### src/rtl/issue_replay_buffer.sv
// -----------------------------------------------------------------------------
// issue_replay_buffer
//
// Issue-side stall responder for the 5-stage MIPS pipeline. It sits between
// fetch and decode and presents one instruction per cycle to decode and to the
// hazard detector. When the hazard detector's registered stall rejects the
// instruction issued in the previous cycle, the follower currently on the
// output is squashed, the rejected instruction is re-issued, and then the
// follower is re-issued. Fetch is held off while the replay drains.
//
// Parameters
//    NOP          encoding shown to the hazard detector on bubbles and squashes
//    CNT_W        width of the saturating replay counter
//
// Ports
//    clk          rising-edge clock
//    reset_n      asynchronous active-low reset
//    fetch_valid  fetch offers fetch_instr / fetch_pc
//    fetch_instr  offered instruction
//    fetch_pc     PC of the offered instruction
//    fetch_ready  combinational accept; transfer on fetch_valid && fetch_ready
//    stall_in     registered stall from the hazard detector; high in cycle t
//                 rejects the instruction issued in cycle t-1
//    flush        branch/jump redirect, discards everything held or issued
//    issue_valid  registered; issue_instr / issue_pc hold a real instruction
//    issue_instr  registered instruction to decode
//    issue_pc     registered PC to decode
//    issue_squash combinational; decode treats the current issue as a NOP
//    hd_instr     combinational instruction seen by the hazard detector
//    replay_count saturating count of accepted replays
// -----------------------------------------------------------------------------
module issue_replay_buffer #(
   parameter logic [31:0] NOP   = 32'h0000_0000,
   parameter int unsigned CNT_W = 16
) (
   input  logic             clk,
   input  logic             reset_n,
   input  logic             fetch_valid,
   input  logic [31:0]      fetch_instr,
   input  logic [31:0]      fetch_pc,
   output logic             fetch_ready,
   input  logic             stall_in,
   input  logic             flush,
   output logic             issue_valid,
   output logic [31:0]      issue_instr,
   output logic [31:0]      issue_pc,
   output logic             issue_squash,
   output logic [31:0]      hd_instr,
   output logic [CNT_W-1:0] replay_count
);

   // HIST: what was on the output last cycle (the candidate for rejection).
   logic        hist_valid_reg, hist_valid_next;
   logic [31:0] hist_instr_reg, hist_instr_next;
   logic [31:0] hist_pc_reg,    hist_pc_next;

   // PEND: the squashed follower waiting to be re-issued after the replay.
   logic        pend_valid_reg, pend_valid_next;
   logic [31:0] pend_instr_reg, pend_instr_next;
   logic [31:0] pend_pc_reg,    pend_pc_next;

   logic             out_valid_next;
   logic [31:0]      out_instr_next;
   logic [31:0]      out_pc_next;
   logic [CNT_W-1:0] count_next;

   always_comb begin
      fetch_ready  = !flush && !stall_in && !pend_valid_reg;
      issue_squash = stall_in && issue_valid;
      // The hazard detector must never record a destination from a bubble or
      // from an instruction that is being squashed this cycle.
      hd_instr     = (issue_valid && !stall_in) ? issue_instr : NOP;

      out_valid_next  = issue_valid;
      out_instr_next  = issue_instr;
      out_pc_next     = issue_pc;
      hist_valid_next = hist_valid_reg;
      hist_instr_next = hist_instr_reg;
      hist_pc_next    = hist_pc_reg;
      pend_valid_next = pend_valid_reg;
      pend_instr_next = pend_instr_reg;
      pend_pc_next    = pend_pc_reg;
      count_next      = replay_count;

      if (flush) begin
         out_valid_next  = 1'b0;
         hist_valid_next = 1'b0;
         pend_valid_next = 1'b0;
      end else begin
         // Every non-flush edge shifts the current output into HIST.
         hist_valid_next = issue_valid;
         hist_instr_next = issue_instr;
         hist_pc_next    = issue_pc;

         if (stall_in && hist_valid_reg) begin
            // Replay: re-issue the rejected instruction, park the follower.
            out_valid_next = 1'b1;
            out_instr_next = hist_instr_reg;
            out_pc_next    = hist_pc_reg;
            if (issue_valid) begin
               pend_valid_next = 1'b1;
               pend_instr_next = issue_instr;
               pend_pc_next    = issue_pc;
            end
            if (replay_count != {CNT_W{1'b1}}) begin
               count_next = replay_count + CNT_W'(1);
            end
         end else if (stall_in) begin
            // Stall with nothing to replay: the current output is squashed
            // and dropped, a bubble follows.
            out_valid_next = 1'b0;
         end else if (pend_valid_reg) begin
            out_valid_next  = 1'b1;
            out_instr_next  = pend_instr_reg;
            out_pc_next     = pend_pc_reg;
            pend_valid_next = 1'b0;
         end else if (fetch_valid && fetch_ready) begin
            out_valid_next = 1'b1;
            out_instr_next = fetch_instr;
            out_pc_next    = fetch_pc;
         end else begin
            out_valid_next = 1'b0;
         end
      end
   end

   always_ff @(posedge clk or negedge reset_n) begin
      if (!reset_n) begin
         issue_valid    <= 1'b0;
         issue_instr    <= '0;
         issue_pc       <= '0;
         hist_valid_reg <= 1'b0;
         hist_instr_reg <= '0;
         hist_pc_reg    <= '0;
         pend_valid_reg <= 1'b0;
         pend_instr_reg <= '0;
         pend_pc_reg    <= '0;
         replay_count   <= '0;
      end else begin
         issue_valid    <= out_valid_next;
         issue_instr    <= out_instr_next;
         issue_pc       <= out_pc_next;
         hist_valid_reg <= hist_valid_next;
         hist_instr_reg <= hist_instr_next;
         hist_pc_reg    <= hist_pc_next;
         pend_valid_reg <= pend_valid_next;
         pend_instr_reg <= pend_instr_next;
         pend_pc_reg    <= pend_pc_next;
         replay_count   <= count_next;
      end
   end

endmodule

### config.mk
export PLATFORM = asap7
export DESIGN_NAME = issue_replay_buffer
export DESIGN_NICKNAME = d
export VERILOG_FILES = /design/src/rtl/issue_replay_buffer.sv
export SDC_FILE = /design/constraint.sdc
export NUM_CORES = 1
export LEC_CHECK = 0
export BUFFER_PORTS_ARGS = -buffer_cell BUFx4_ASAP7_75t_R
export CORE_MARGIN = 0.5
export CORE_UTILIZATION = 62
export CORNER = BC
export DETAILED_ROUTE_END_ITERATION = 7
export HOLD_SLACK_MARGIN = 2.0
export PLACE_DENSITY = 0.9
export SETUP_SLACK_MARGIN = 10.0
export SLEW_MARGIN = 20
export SYNTH_ARGS = -nofsm -noshare
export SYNTH_HDL_FRONTEND = slang
export SYNTH_SLANG_ARGS = --single-unit
### constraint.sdc
# times in ps, capacitances in fF
create_clock -name clk -period 390 [get_ports clk]
set_input_delay 39 -clock clk [delete_from_list [all_inputs] [get_ports clk]]
set_output_delay 39 -clock clk [all_outputs]
set_load 0.5 [all_outputs]
==> impl_metrics.py, run 1 <==
metrics = {
    "logic_synthesis": {
        "ys_seq_area_share_pct": 51.7,
        "yosysTopAreaCellShare_pct": 51.7,
        "yosys.area_share.simple_pct": 18.7,
        "yosys-top-cells-area": "DFFASRHQNx1, NAND2x1, OA21x2",
        "synthAdderAreaFrac_pct": 0,
        "synth_xor_area_share_pct": 0.943,
        "synth_compound_area_share_pct": 22.5,
        "synth_comb_area_leader": "compound AO/OA/AOI/OAI gates",
        "syn-cell-area_um2": 155,
        "syn_avg_cell_area_um2": 0.149,
        "synthCells": 1038,
        "netlist.top_cell.by_area": "DFFASRHQNx1",
        "synth-seq-cells": 211,
        "synthDistinctLibCells": 26,
        "ys_warn_count": 1,
    },
    "detailed_routing": {
        "firstDrtPassIters": 3,
        "routedWlPerCell_um": 2.00,
        "num_vias": 11037,
        "drtIter0Drc": 253,
        "antenna_left": 0,
        "drc": 0,
        "viasPerCell": 7.20,
        "wl_um": 3070,
    },
    "placed_design": {
        "dp_hpwl_um": 1960,
        "placed_area_um2": 182,
        "io_buffer_count": 183,
        "gp_congestion": 0.564,
        "placedCellCount": 1489,
    },
    "critical_path": {
        "start_kind": "flop",
        "end_kind": "output pin",
        "cp_slowest_cell": "OR2x2",
        "path_cells": "OR2x2, NOR2x1, BUFx4",
        "rrSetupSlack_ps": 107,
        "startpoint": "issue_valid",
        "cp.arrival_ps": 245,
        "worstPathMaxFanout": 32,
        "max_stage_delay_ps": 68,
        "critPathRequiredTime_ps": 351,
        "path_class": "flop to output pin",
        "timing.rr.start": "pend_valid_reg",
    },
    "timing": {
        "drv_slew": 28,
        "fmax_mhz": 3520,
        "worst_pin_slew_ps": 342,
        "setup_violations": 0,
        "period_needed_ps": 284,
        "finalSetupTns_ps": 0,
        "post-route-period-util_pct": 72.9,
        "hold_violations": 8,
        "rsz0062_at_grt": "no",
        "max_slew_margin_pct": -7.01,
        "skew_ps": 5.80,
        "fin_worst_hold_slack_ps": -7.99,
    },
    "layout": {
        "design_area_um2": 188,
        "layout-drive-gt1-share_pct": 32.6,
        "nets": 1471,
        "finalNonFillerCells": 1532,
        "fin_util_pct": 76.4,
        "n_antenna_cell": 0,
        "syn2layout_area_growth_pct": 21.6,
    },
    "floorplan": {
        "fp.dieArea_um2": 282,
        "die-height_um": 16.8,
        "num_io_pins": 184,
        "start_util_pct": 62.8,
        "core-area_um2": 246,
        "die_w_um": 16.8,
        "rows": 58,
    },
    "clocking": {
        "htree_levels": 1,
        "cts_sinks": 211,
        "cts_root_buf": "BUFx4",
        "clk_pin_slew_ps": 13,
        "post_cts_resized": 0,
        "cts_tree": "done",
        "clk_latency_ps": 71,
        "clockBufferDepth": 3,
        "cts_setup_buffers": 0,
        "numCtsBuffers": 24,
    },
    "power": {
        "p_leak_nw": 98.5,
        "peakVddDrop_v": 0.00531,
        "p_per_area_nw_per_um2": 11600,
    },
    "grt": {
        "grt_max_degree": 130,
        "grt_pass1_vias": 10068,
        "grt_overflow": 0,
        "grtUsageTotal_pct": 13.1,
        "grt_pass1_wl_um": 4960,
    },
    "outcome": {
        "violations": "hold timing, slew limit",
        "status": "finished, violations left",
    },
    "flow_run": {
        "maxCapViolCount": 0,
    },
    "min_path": {
        "hold_path_class": "input pin to async pin",
    },
}
[critical path, delay by kind of cell, from the launching register on]
family | cells | cell delay, ps
DFF | 1 | 47
buffers and inverters | 1 | 24
and+or+nand+nor | 2 | 88
[report_power, final]
group	total [mW]	internal, mW	switching, mW
Sequential	0.983	0.898	0.0851
Combinational	0.555	0.298	0.257
Clock	0.639	0.362	0.277
Total	2.18	1.56	0.619
[layer usage]
metal  vias to the layer above  track usage [%]  wire length [um]
M1                        3909                -                 -
M2                        6130             32.6              1020
M3                         859             27.3              1590
M4                         139             2.27               366
M5                           0             2.52                90
M6                           0                0                 0
M7                           -                0                 0
[cells by family after synthesis]
kind of cell / count (synthesis)
AO/OA/AOI/OAI: 331
XOR/XNOR: 9
buffers and inverters: 160
flip-flops: 211
other: 1
AND/OR/NAND/NOR: 326
[layout make-up]
class                   count  area (um2)
well taps                 116        3.38
inverters                  85        3.72
multi-input cells         666        65.2
repair buffers            203        20.7
flip-flops and latches    211        80.0
fillers                  1200        58.1
clock buffers              40        5.76
tie cells                 211        9.23
[placed cells by master, fill, tap and decap left out, types with 6 or more instances in the layout]
| cell | count |
|---|---|
| OA211x2 | 64 |
| DFFASRHQNx1 | 211 |
| OA21x2 | 134 |
| NOR2x1 | 102 |
| BUFx3 | 11 |
| NAND2x1 | 197 |
| AO21x1 | 64 |
| INVx1 | 85 |
| BUFx2 | 13 |
| TIEHIx1 | 211 |
| BUFx8 | 27 |
| XNOR2x2 | 8 |
| AOI21x1 | 66 |
| BUFx4 | 186 |
| BUFx6f | 6 |
[repair_timing]
action	4_1_cts	5_1_grt
hold buffers	3	0
setup endpoints to repair	0	0
endpoints found under the hold margin	44	0
[path summary, 6_finish.rpt]
check,to,depth (start not counted)
max,hd_instr[6],3
min,issue_pc[8],2
max reg2reg,issue_instr[31],4
min reg2reg,replay_count[15],1
max in group asynchronous,issue_instr[11],3
min in group clk,pend_valid_reg,3
[cells in the mapped netlist]
cell	count
OR2x4	1
AND2x2	3
BUFx3	17
BUFx2	58
OA21x2	134
AND3x1	2
OR5x1	2
OR4x2	3
OR4x1	4
OA211x2	64
XNOR2x1	1
AOI21x1	66
TIEHIx1	1
AND5x1	1
AO21x1	64
NOR3x1	1
NOR2x1	102
OR3x1	4
AO32x1	1
INVx1	85
NAND2x1	198
OAI21x1	2
OR2x2	4
XNOR2x2	8
DFFASRHQNx1	211
OR3x2	1
[per-stage QoR]
| step | worst slack (ps) | power (mW) |
|---|---|---|
| finish | 106 | 2.18 |
| global route | 93.0 | 2.23 |
| CTS | 104 | 2.18 |
| detailed placement | 147 | 1.55 |
| global placement | 151 | 1.54 |
| floorplan | 193 | 1.35 |
No activity file was read; power rests on OpenSTA's default activity.
==> inputs of run 2 (changes only) <==
--- a/config.mk
+++ b/config.mk
@@ -5,13 +5,14 @@
 export SDC_FILE = /design/constraint.sdc
 export NUM_CORES = 1
 export LEC_CHECK = 0
+export ABC_AREA = 1
 export BUFFER_PORTS_ARGS = -buffer_cell BUFx4_ASAP7_75t_R
 export CORE_MARGIN = 0.5
-export CORE_UTILIZATION = 62
+export CORE_UTILIZATION = 53
 export CORNER = BC
 export DETAILED_ROUTE_END_ITERATION = 7
 export HOLD_SLACK_MARGIN = 2.0
-export PLACE_DENSITY = 0.9
+export PLACE_DENSITY = 0.82
 export SETUP_SLACK_MARGIN = 10.0
 export SLEW_MARGIN = 20
 export SYNTH_ARGS = -nofsm -noshare
==> constraint.sdc (replaced) <==
# times in ps, capacitances in fF
create_clock -name clk -period 233 [get_ports clk]
set_input_delay 23.3 -clock clk [delete_from_list [all_inputs] [get_ports clk]]
set_output_delay 23.3 -clock clk [all_outputs]
set_load 0.5 [all_outputs]
==> run 2 against run 1 <==
Compared with the run above: the run now ends clean; sequential share of layout area decreased by 3.3 points; combinational power increased by 79%; sequential power increased by 64%; synthesized cell count increased by 13%; cell count increased by 15%; critical endpoint is now hd_instr[28]; largest power group unchanged; highest routed layer unchanged.
==> impl_metrics.py, run 2 <==
metrics = {
    "timing": {
        "setup_ws_ps": 13.4,
        "period_needed_ps": 220,
        "max_slew_margin_pct": 55.3,
        "setup_violations": 0,
        "worst_pin_slew_ps": 143,
        "post-route-period-util_pct": 94.2,
        "skew_ps": 5.53,
        "fmax_mhz": 4550,
        "finalSetupTns_ps": 0,
        "drv_slew": 0,
        "hold_violations": 0,
        "rsz0062_at_grt": "yes",
    },
    "layout": {
        "finalNonFillerCells": 1767,
        "final_cell_mix": "AO21x1, NOR2x1, DFFASRHQNx1, TIEHIx1, BUFx4",
        "n_antenna_cell": 0,
        "layout-drive-gt1-share_pct": 23.6,
        "nets": 1690,
        "final_common_cell": "AO21x1",
        "syn2layout_area_growth_pct": 26.0,
    },
    "floorplan": {
        "rows": 64,
        "core-area_um2": 300,
        "die_w_um": 18.5,
        "start_util_pct": 53.8,
        "fp.dieArea_um2": 341,
        "die-height_um": 18.5,
        "num_io_pins": 184,
    },
    "placed_design": {
        "dp_hpwl_um": 2240,
        "io_buffer_count": 183,
        "pre_cts_ws_ps": 25.1,
        "placedCellCount": 1645,
        "gp_congestion": 0.547,
    },
    "power": {
        "clkPwrFrac_pct": 33.8,
        "power.total_mw": 3.92,
        "comb_power_share_pct": 25.3,
        "switching_share_pct": 28.2,
        "p_seq_share_pct": 40.9,
        "p_per_area_nw_per_um2": 19300,
        "p_leak_nw": 99.0,
        "switching_power_mw": 1.10,
        "peakVddDrop_v": 0.00567,
        "internal_power_mw": 2.82,
    },
    "grt": {
        "grt_max_degree": 65,
        "grt_pass1_vias": 11094,
        "grt_pass1_wl_um": 5430,
        "grtUsageTotal_pct": 12.0,
        "grt_overflow": 0,
    },
    "detailed_routing": {
        "wl_um": 3410,
        "wl_m2_um": 1180,
        "drtIter0Drc": 261,
        "drc": 0,
        "firstDrtPassIters": 4,
        "dr_wl_m4_um": 470,
        "num_vias": 12053,
        "antenna_left": 0,
        "route.m3.wl_um": 1680,
        "routedWlPerCell_um": 1.93,
        "viasPerCell": 6.82,
    },
    "min_path": {
        "whs_path_depth": 5,
        "hold_path_class": "input pin to flop",
    },
    "flow_run": {
        "maxCapViolCount": 0,
    },
    "outcome": {
        "status": "finished clean",
    },
    "critical_path": {
        "cp.arrival_ps": 196,
        "start_kind": "flop",
        "worstPathMaxFanout": 9,
        "path_cells": "INVx3, BUFx12f, AND3x1, BUFx4",
        "critPathRequiredTime_ps": 210,
        "end_kind": "output pin",
        "max_stage_delay_ps": 48,
        "reg2reg_depth": 6,
        "cp_slowest_cell": "DFFASRHQNx1",
        "path_class": "flop to output pin",
    },
    "logic_synthesis": {
        "synthDistinctLibCells": 24,
        "synth_ff_type": "DFFASRHQNx1",
        "async_reset_ff_share_pct": 100,
        "ys_seq_area_share_pct": 49.5,
        "netlist.top_cell.by_area": "DFFASRHQNx1",
        "syn_avg_cell_area_um2": 0.138,
        "yosys-top-cells-area": "DFFASRHQNx1, AO21x1, NOR2x1",
        "synth-seq-cells": 211,
        "yosys-top-cells-count": "AO21x1, NOR2x1, DFFASRHQNx1, INVx1, AND3x1",
        "synthCells": 1176,
        "yosysTopAreaCellShare_pct": 49.5,
        "syn-cell-area_um2": 162,
        "ys_warn_count": 1,
        "yosysMostFrequentCell": "AO21x1",
    },
    "clocking": {
        "htree_levels": 1,
        "clk_pin_slew_ps": 12,
        "clockBufferDepth": 3,
        "clk_latency_ps": 71,
        "cts_sinks": 211,
        "numCtsBuffers": 24,
        "cts_root_buf": "BUFx4",
        "cts_tree": "done",
    },
}
[run 2: changes by cell type after synthesis, sizes merged, moves of 25 or more]
cell   previous run  this run
AO21             64       321
NOR2            102       270
AND3              2        97
INV              85       110
OA21            134         0
OA211            64         0
NAND2           198        31
AOI21            66         8
[run 2: cell type report]
cell class	instances	area (um2)
well taps	128	3.73
repair buffers	292	28.9
multi-input cells	771	69.4
flip-flops and latches	211	80.0
fillers	1485	96.7
clock buffers	44	7.52
tie cells	211	9.23
inverters	110	4.99
[run 2: path summary, 6_finish.rpt]
| kind | startpoint | end | slack (ps) |
|---|---|---|---|
| max in group asynchronous | reset_n | hist_instr_reg[28] | 163 |
| max reg2reg | hist_valid_reg | issue_instr[13] | 16 |
| min | flush | hist_valid_reg | 4 |
| min in group asynchronous | reset_n | pend_instr_reg[16] | 11 |
| max | issue_valid | hd_instr[28] | 13 |
| min reg2reg | replay_count[15] | replay_count[15] | 45 |
[run 2: critical path, delay by kind of cell, from the launching register on]
kind	cells	cell delay (ps)
buffers and inverters	3	53
AND/OR/NAND/NOR	1	21
flip-flops	1	48
[run 2: what timing repair did]
| action | CTS | global route |
|---|---|---|
| hold buffers | 74 | 0 |
| pin swaps | 0 | 4 |
| setup endpoints to repair | 33 | 31 |
| cloned | 0 | 3 |
| hold endpoints to repair | 104 | 0 |
| resized for setup | 3 | 16 |
| setup buffers | 1 | 0 |
[run 2: metrics by stage]
step,utilization (%),hold WS [ps],area [um2]
global route,67.8,3.06,204
floorplan,-,6.40,171
detailed placement,63.3,40.1,190
finish,67.8,4.15,204
global placement,63.3,39.9,190
CTS,67.6,2.38,203
[run 2: power groups by stage]
stage / Clock (mW) / Combinational, mW / Sequential, mW
6_report: 1.32 / 0.992 / 1.61
5_1_grt: 1.38 / 1.04 / 1.62
4_1_cts: 1.33 / 0.986 / 1.61
3_5_place_dp: 0 / 0.951 / 1.63
3_3_place_gp: 0 / 0.939 / 1.62
2_1_floorplan: 0 / 0.645 / 1.61
[run 2: routing by layer]
metal  vias to the layer above  GRT usage [%]  part of all wire, %
M7                           -              0                    0
M6                           0              0                    0
M5                           0           2.00                  2.2
M4                         117           2.68                   14
M3                         942           24.2                   49
M2                        6525           29.9                   35
M1                        4469              -                    -
[run 2: cells by family (layout without fill, tap and decap cells)]
| kind of cell | count (synthesis) | in the layout | synth area share, % |
|---|---|---|---|
| AND/OR/NAND/NOR | 425 | 425 | 23.5 |
| AO/OA/AOI/OAI | 337 | 337 | 18.5 |
| flip-flops | 211 | 211 | 49.5 |
| buffers and inverters | 193 | 446 | 7.63 |
| XOR/XNOR | 9 | 9 | 0.892 |
| other | 1 | 211 | 0.0270 |
==> inputs of run 3 (changes only) <==
--- a/config.mk
+++ b/config.mk
@@ -10,7 +10,9 @@
 export CORE_MARGIN = 0.5
 export CORE_UTILIZATION = 53
 export CORNER = BC
+export CTS_CLUSTER_SIZE = 24
 export DETAILED_ROUTE_END_ITERATION = 7
+export GPL_TIMING_DRIVEN = 0
 export HOLD_SLACK_MARGIN = 2.0
 export PLACE_DENSITY = 0.82
 export SETUP_SLACK_MARGIN = 10.0
==> run 3 against run 2 <==
Compared with the run above: first-iteration DRC count grew 5.4%; clock skew grew 0.25 ps; wire length grew 10%; global-route usage grew 1.2 points; final area grew 1.4%; total power shrank 2.7%; flip-flop and latch count is the same; critical endpoint is now hd_instr[23]; largest power group unchanged.
==> impl_metrics.py, run 3 (same netlist as run 2, synthesis figures left out) <==
metrics = {
    "outcome": {
        "status": "finished clean",
    },
    "timing": {
        "hold_violations": 0,
        "rsz0062_at_grt": "yes",
        "fmax_mhz": 4500,
        "max_slew_margin_pct": 35.2,
        "drv_slew": 0,
        "worst_pin_slew_ps": 207,
        "finalSetupTns_ps": 0,
        "skew_ps": 5.77,
        "post-route-period-util_pct": 95.4,
        "setup_violations": 0,
        "period_needed_ps": 222,
        "setup_ws_ps": 10.7,
    },
    "grt": {
        "grt_pass1_wl_um": 5850,
        "grt_overflow": 0,
        "top_usage_layer": "M2",
        "use_m3_pct": 27.9,
        "m2_usage_pct": 32.0,
        "grtUsagem4_pct": 2.29,
        "grtUsageTotal_pct": 13.2,
        "grt_pass1_vias": 11607,
        "grt_max_degree": 77,
    },
    "placed_design": {
        "placed_area_um2": 194,
        "io_buffer_count": 183,
        "dp_hpwl_um": 2600,
        "pre_cts_ws_ps": 40.4,
        "gp_congestion": 0.556,
    },
    "clocking": {
        "htree_levels": 1,
        "clk_pin_slew_ps": 13,
        "cts_root_buf": "BUFx4",
        "clk_latency_ps": 72,
        "cts_tree": "done",
        "numCtsBuffers": 25,
        "clockBufferDepth": 3,
        "cts_sinks": 211,
    },
    "min_path": {
        "min_to": "hist_valid_reg",
        "hold_path_class": "input pin to flop",
        "holdCritStartpoint": "flush",
        "whs_path_depth": 5,
    },
    "critical_path": {
        "r2r-end": "replay_count[3]",
        "critPathRequiredTime_ps": 210,
        "path_class": "flop to output pin",
        "reg2reg_depth": 6,
        "end_kind": "output pin",
        "timing.rr.start": "replay_count[4]",
        "cp.arrival_ps": 199,
        "rrSetupSlack_ps": 36,
        "worstPathMaxFanout": 10,
        "start_kind": "flop",
        "startpoint": "issue_valid",
    },
    "layout": {
        "final_common_cell": "AO21x1",
        "seqCellArea_um2": 80.0,
        "design_area_um2": 207,
        "n_antenna_cell": 0,
        "final_cell_mix": "AO21x1, NOR2x1, DFFASRHQNx1, TIEHIx1, BUFx4",
        "layout-drive-gt1-share_pct": 25.8,
        "multi_input_area_um2": 69.4,
        "syn2layout_area_growth_pct": 27.8,
        "fillers": 1577,
        "nets": 1744,
    },
    "floorplan": {
        "core-area_um2": 300,
        "num_io_pins": 184,
        "rows": 64,
        "die_w_um": 18.5,
        "start_util_pct": 53.8,
        "fp.dieArea_um2": 341,
        "die-height_um": 18.5,
    },
    "detailed_routing": {
        "antenna_left": 0,
        "wl_um": 3760,
        "drtIter0Drc": 275,
        "firstDrtPassIters": 4,
        "num_vias": 12520,
        "viasPerCell": 6.88,
        "drc": 0,
        "routedWlPerCell_um": 2.06,
    },
    "power": {
        "peakVddDrop_v": 0.00475,
        "p_leak_nw": 102,
        "p_per_area_nw_per_um2": 18500,
        "power.total_mw": 3.82,
    },
    "flow_run": {
        "maxCapViolCount": 0,
    },
}
## run 3: metal layers
metal / share of wire [%] / wire length, um / vias to the layer above
M7: 0 / 0 / -
M6: 0 / 0 / 0
M5: 2.3 / 88 / 0
M4: 13 / 476 / 135
M3: 51 / 1900 / 1010
M2: 34 / 1290 / 6799
M1: - / - / 4576
## run 3: layout make-up
cell class / count / share of cell area [%]
Buffer: 82 / 3.67
Tap cell: 128 / 1.81
Sequential cell: 211 / 38.7
Tie cell: 211 / 4.46
Inverter: 110 / 2.40
Multi-Input combinational cell: 771 / 33.6
Timing Repair Buffer: 263 / 12.1
Clock buffer: 44 / 3.27
## run 3: critical path: stages, from the launching register on
cell         delay [ps]
DFFASRHQNx1          50
INVx2                19
BUFx6f               19
AND3x1               19
BUFx4                17
## run 3: repair_timing
item / 4_1_cts / 5_1_grt
endpoints found under the setup margin: 33 / 31
endpoints found under the hold margin: 134 / 0
gates resized for setup: 6 / 6
hold buffers: 75 / 0
setup buffers: 3 / 0
## run 3: worst max-delay path by stage
stage / end / cells after the start
2_1_floorplan: replay_count[3] / 6
3_3_place_gp: replay_count[3] / 6
6_report: hd_instr[23] / 4
3_5_place_dp: replay_count[3] / 6
5_1_grt: hd_instr[23] / 4
4_1_cts: hd_instr[19] / 4
## run 3: metrics by stage
stage / instances / utilization, % / hold WS [ps]
after CTS: 1820 / 68.7 / 3.42
after detailed placement: 1699 / 64.6 / 31.7
after global placement: 1697 / 64.3 / 41.9
final: 1820 / 68.8 / 6.48
after global routing: 1820 / 68.8 / 3.88
after floorplan: 1386 / - / 6.40
## run 3: where the power goes
group	internal, mW	leakage [nW]	total (mW)	switching [mW]
registers	1.44	24.3	1.61	0.171
logic	0.554	71.8	1.00	0.449
clock network	0.723	5.71	1.21	0.483
total	2.71	102	3.82	1.10
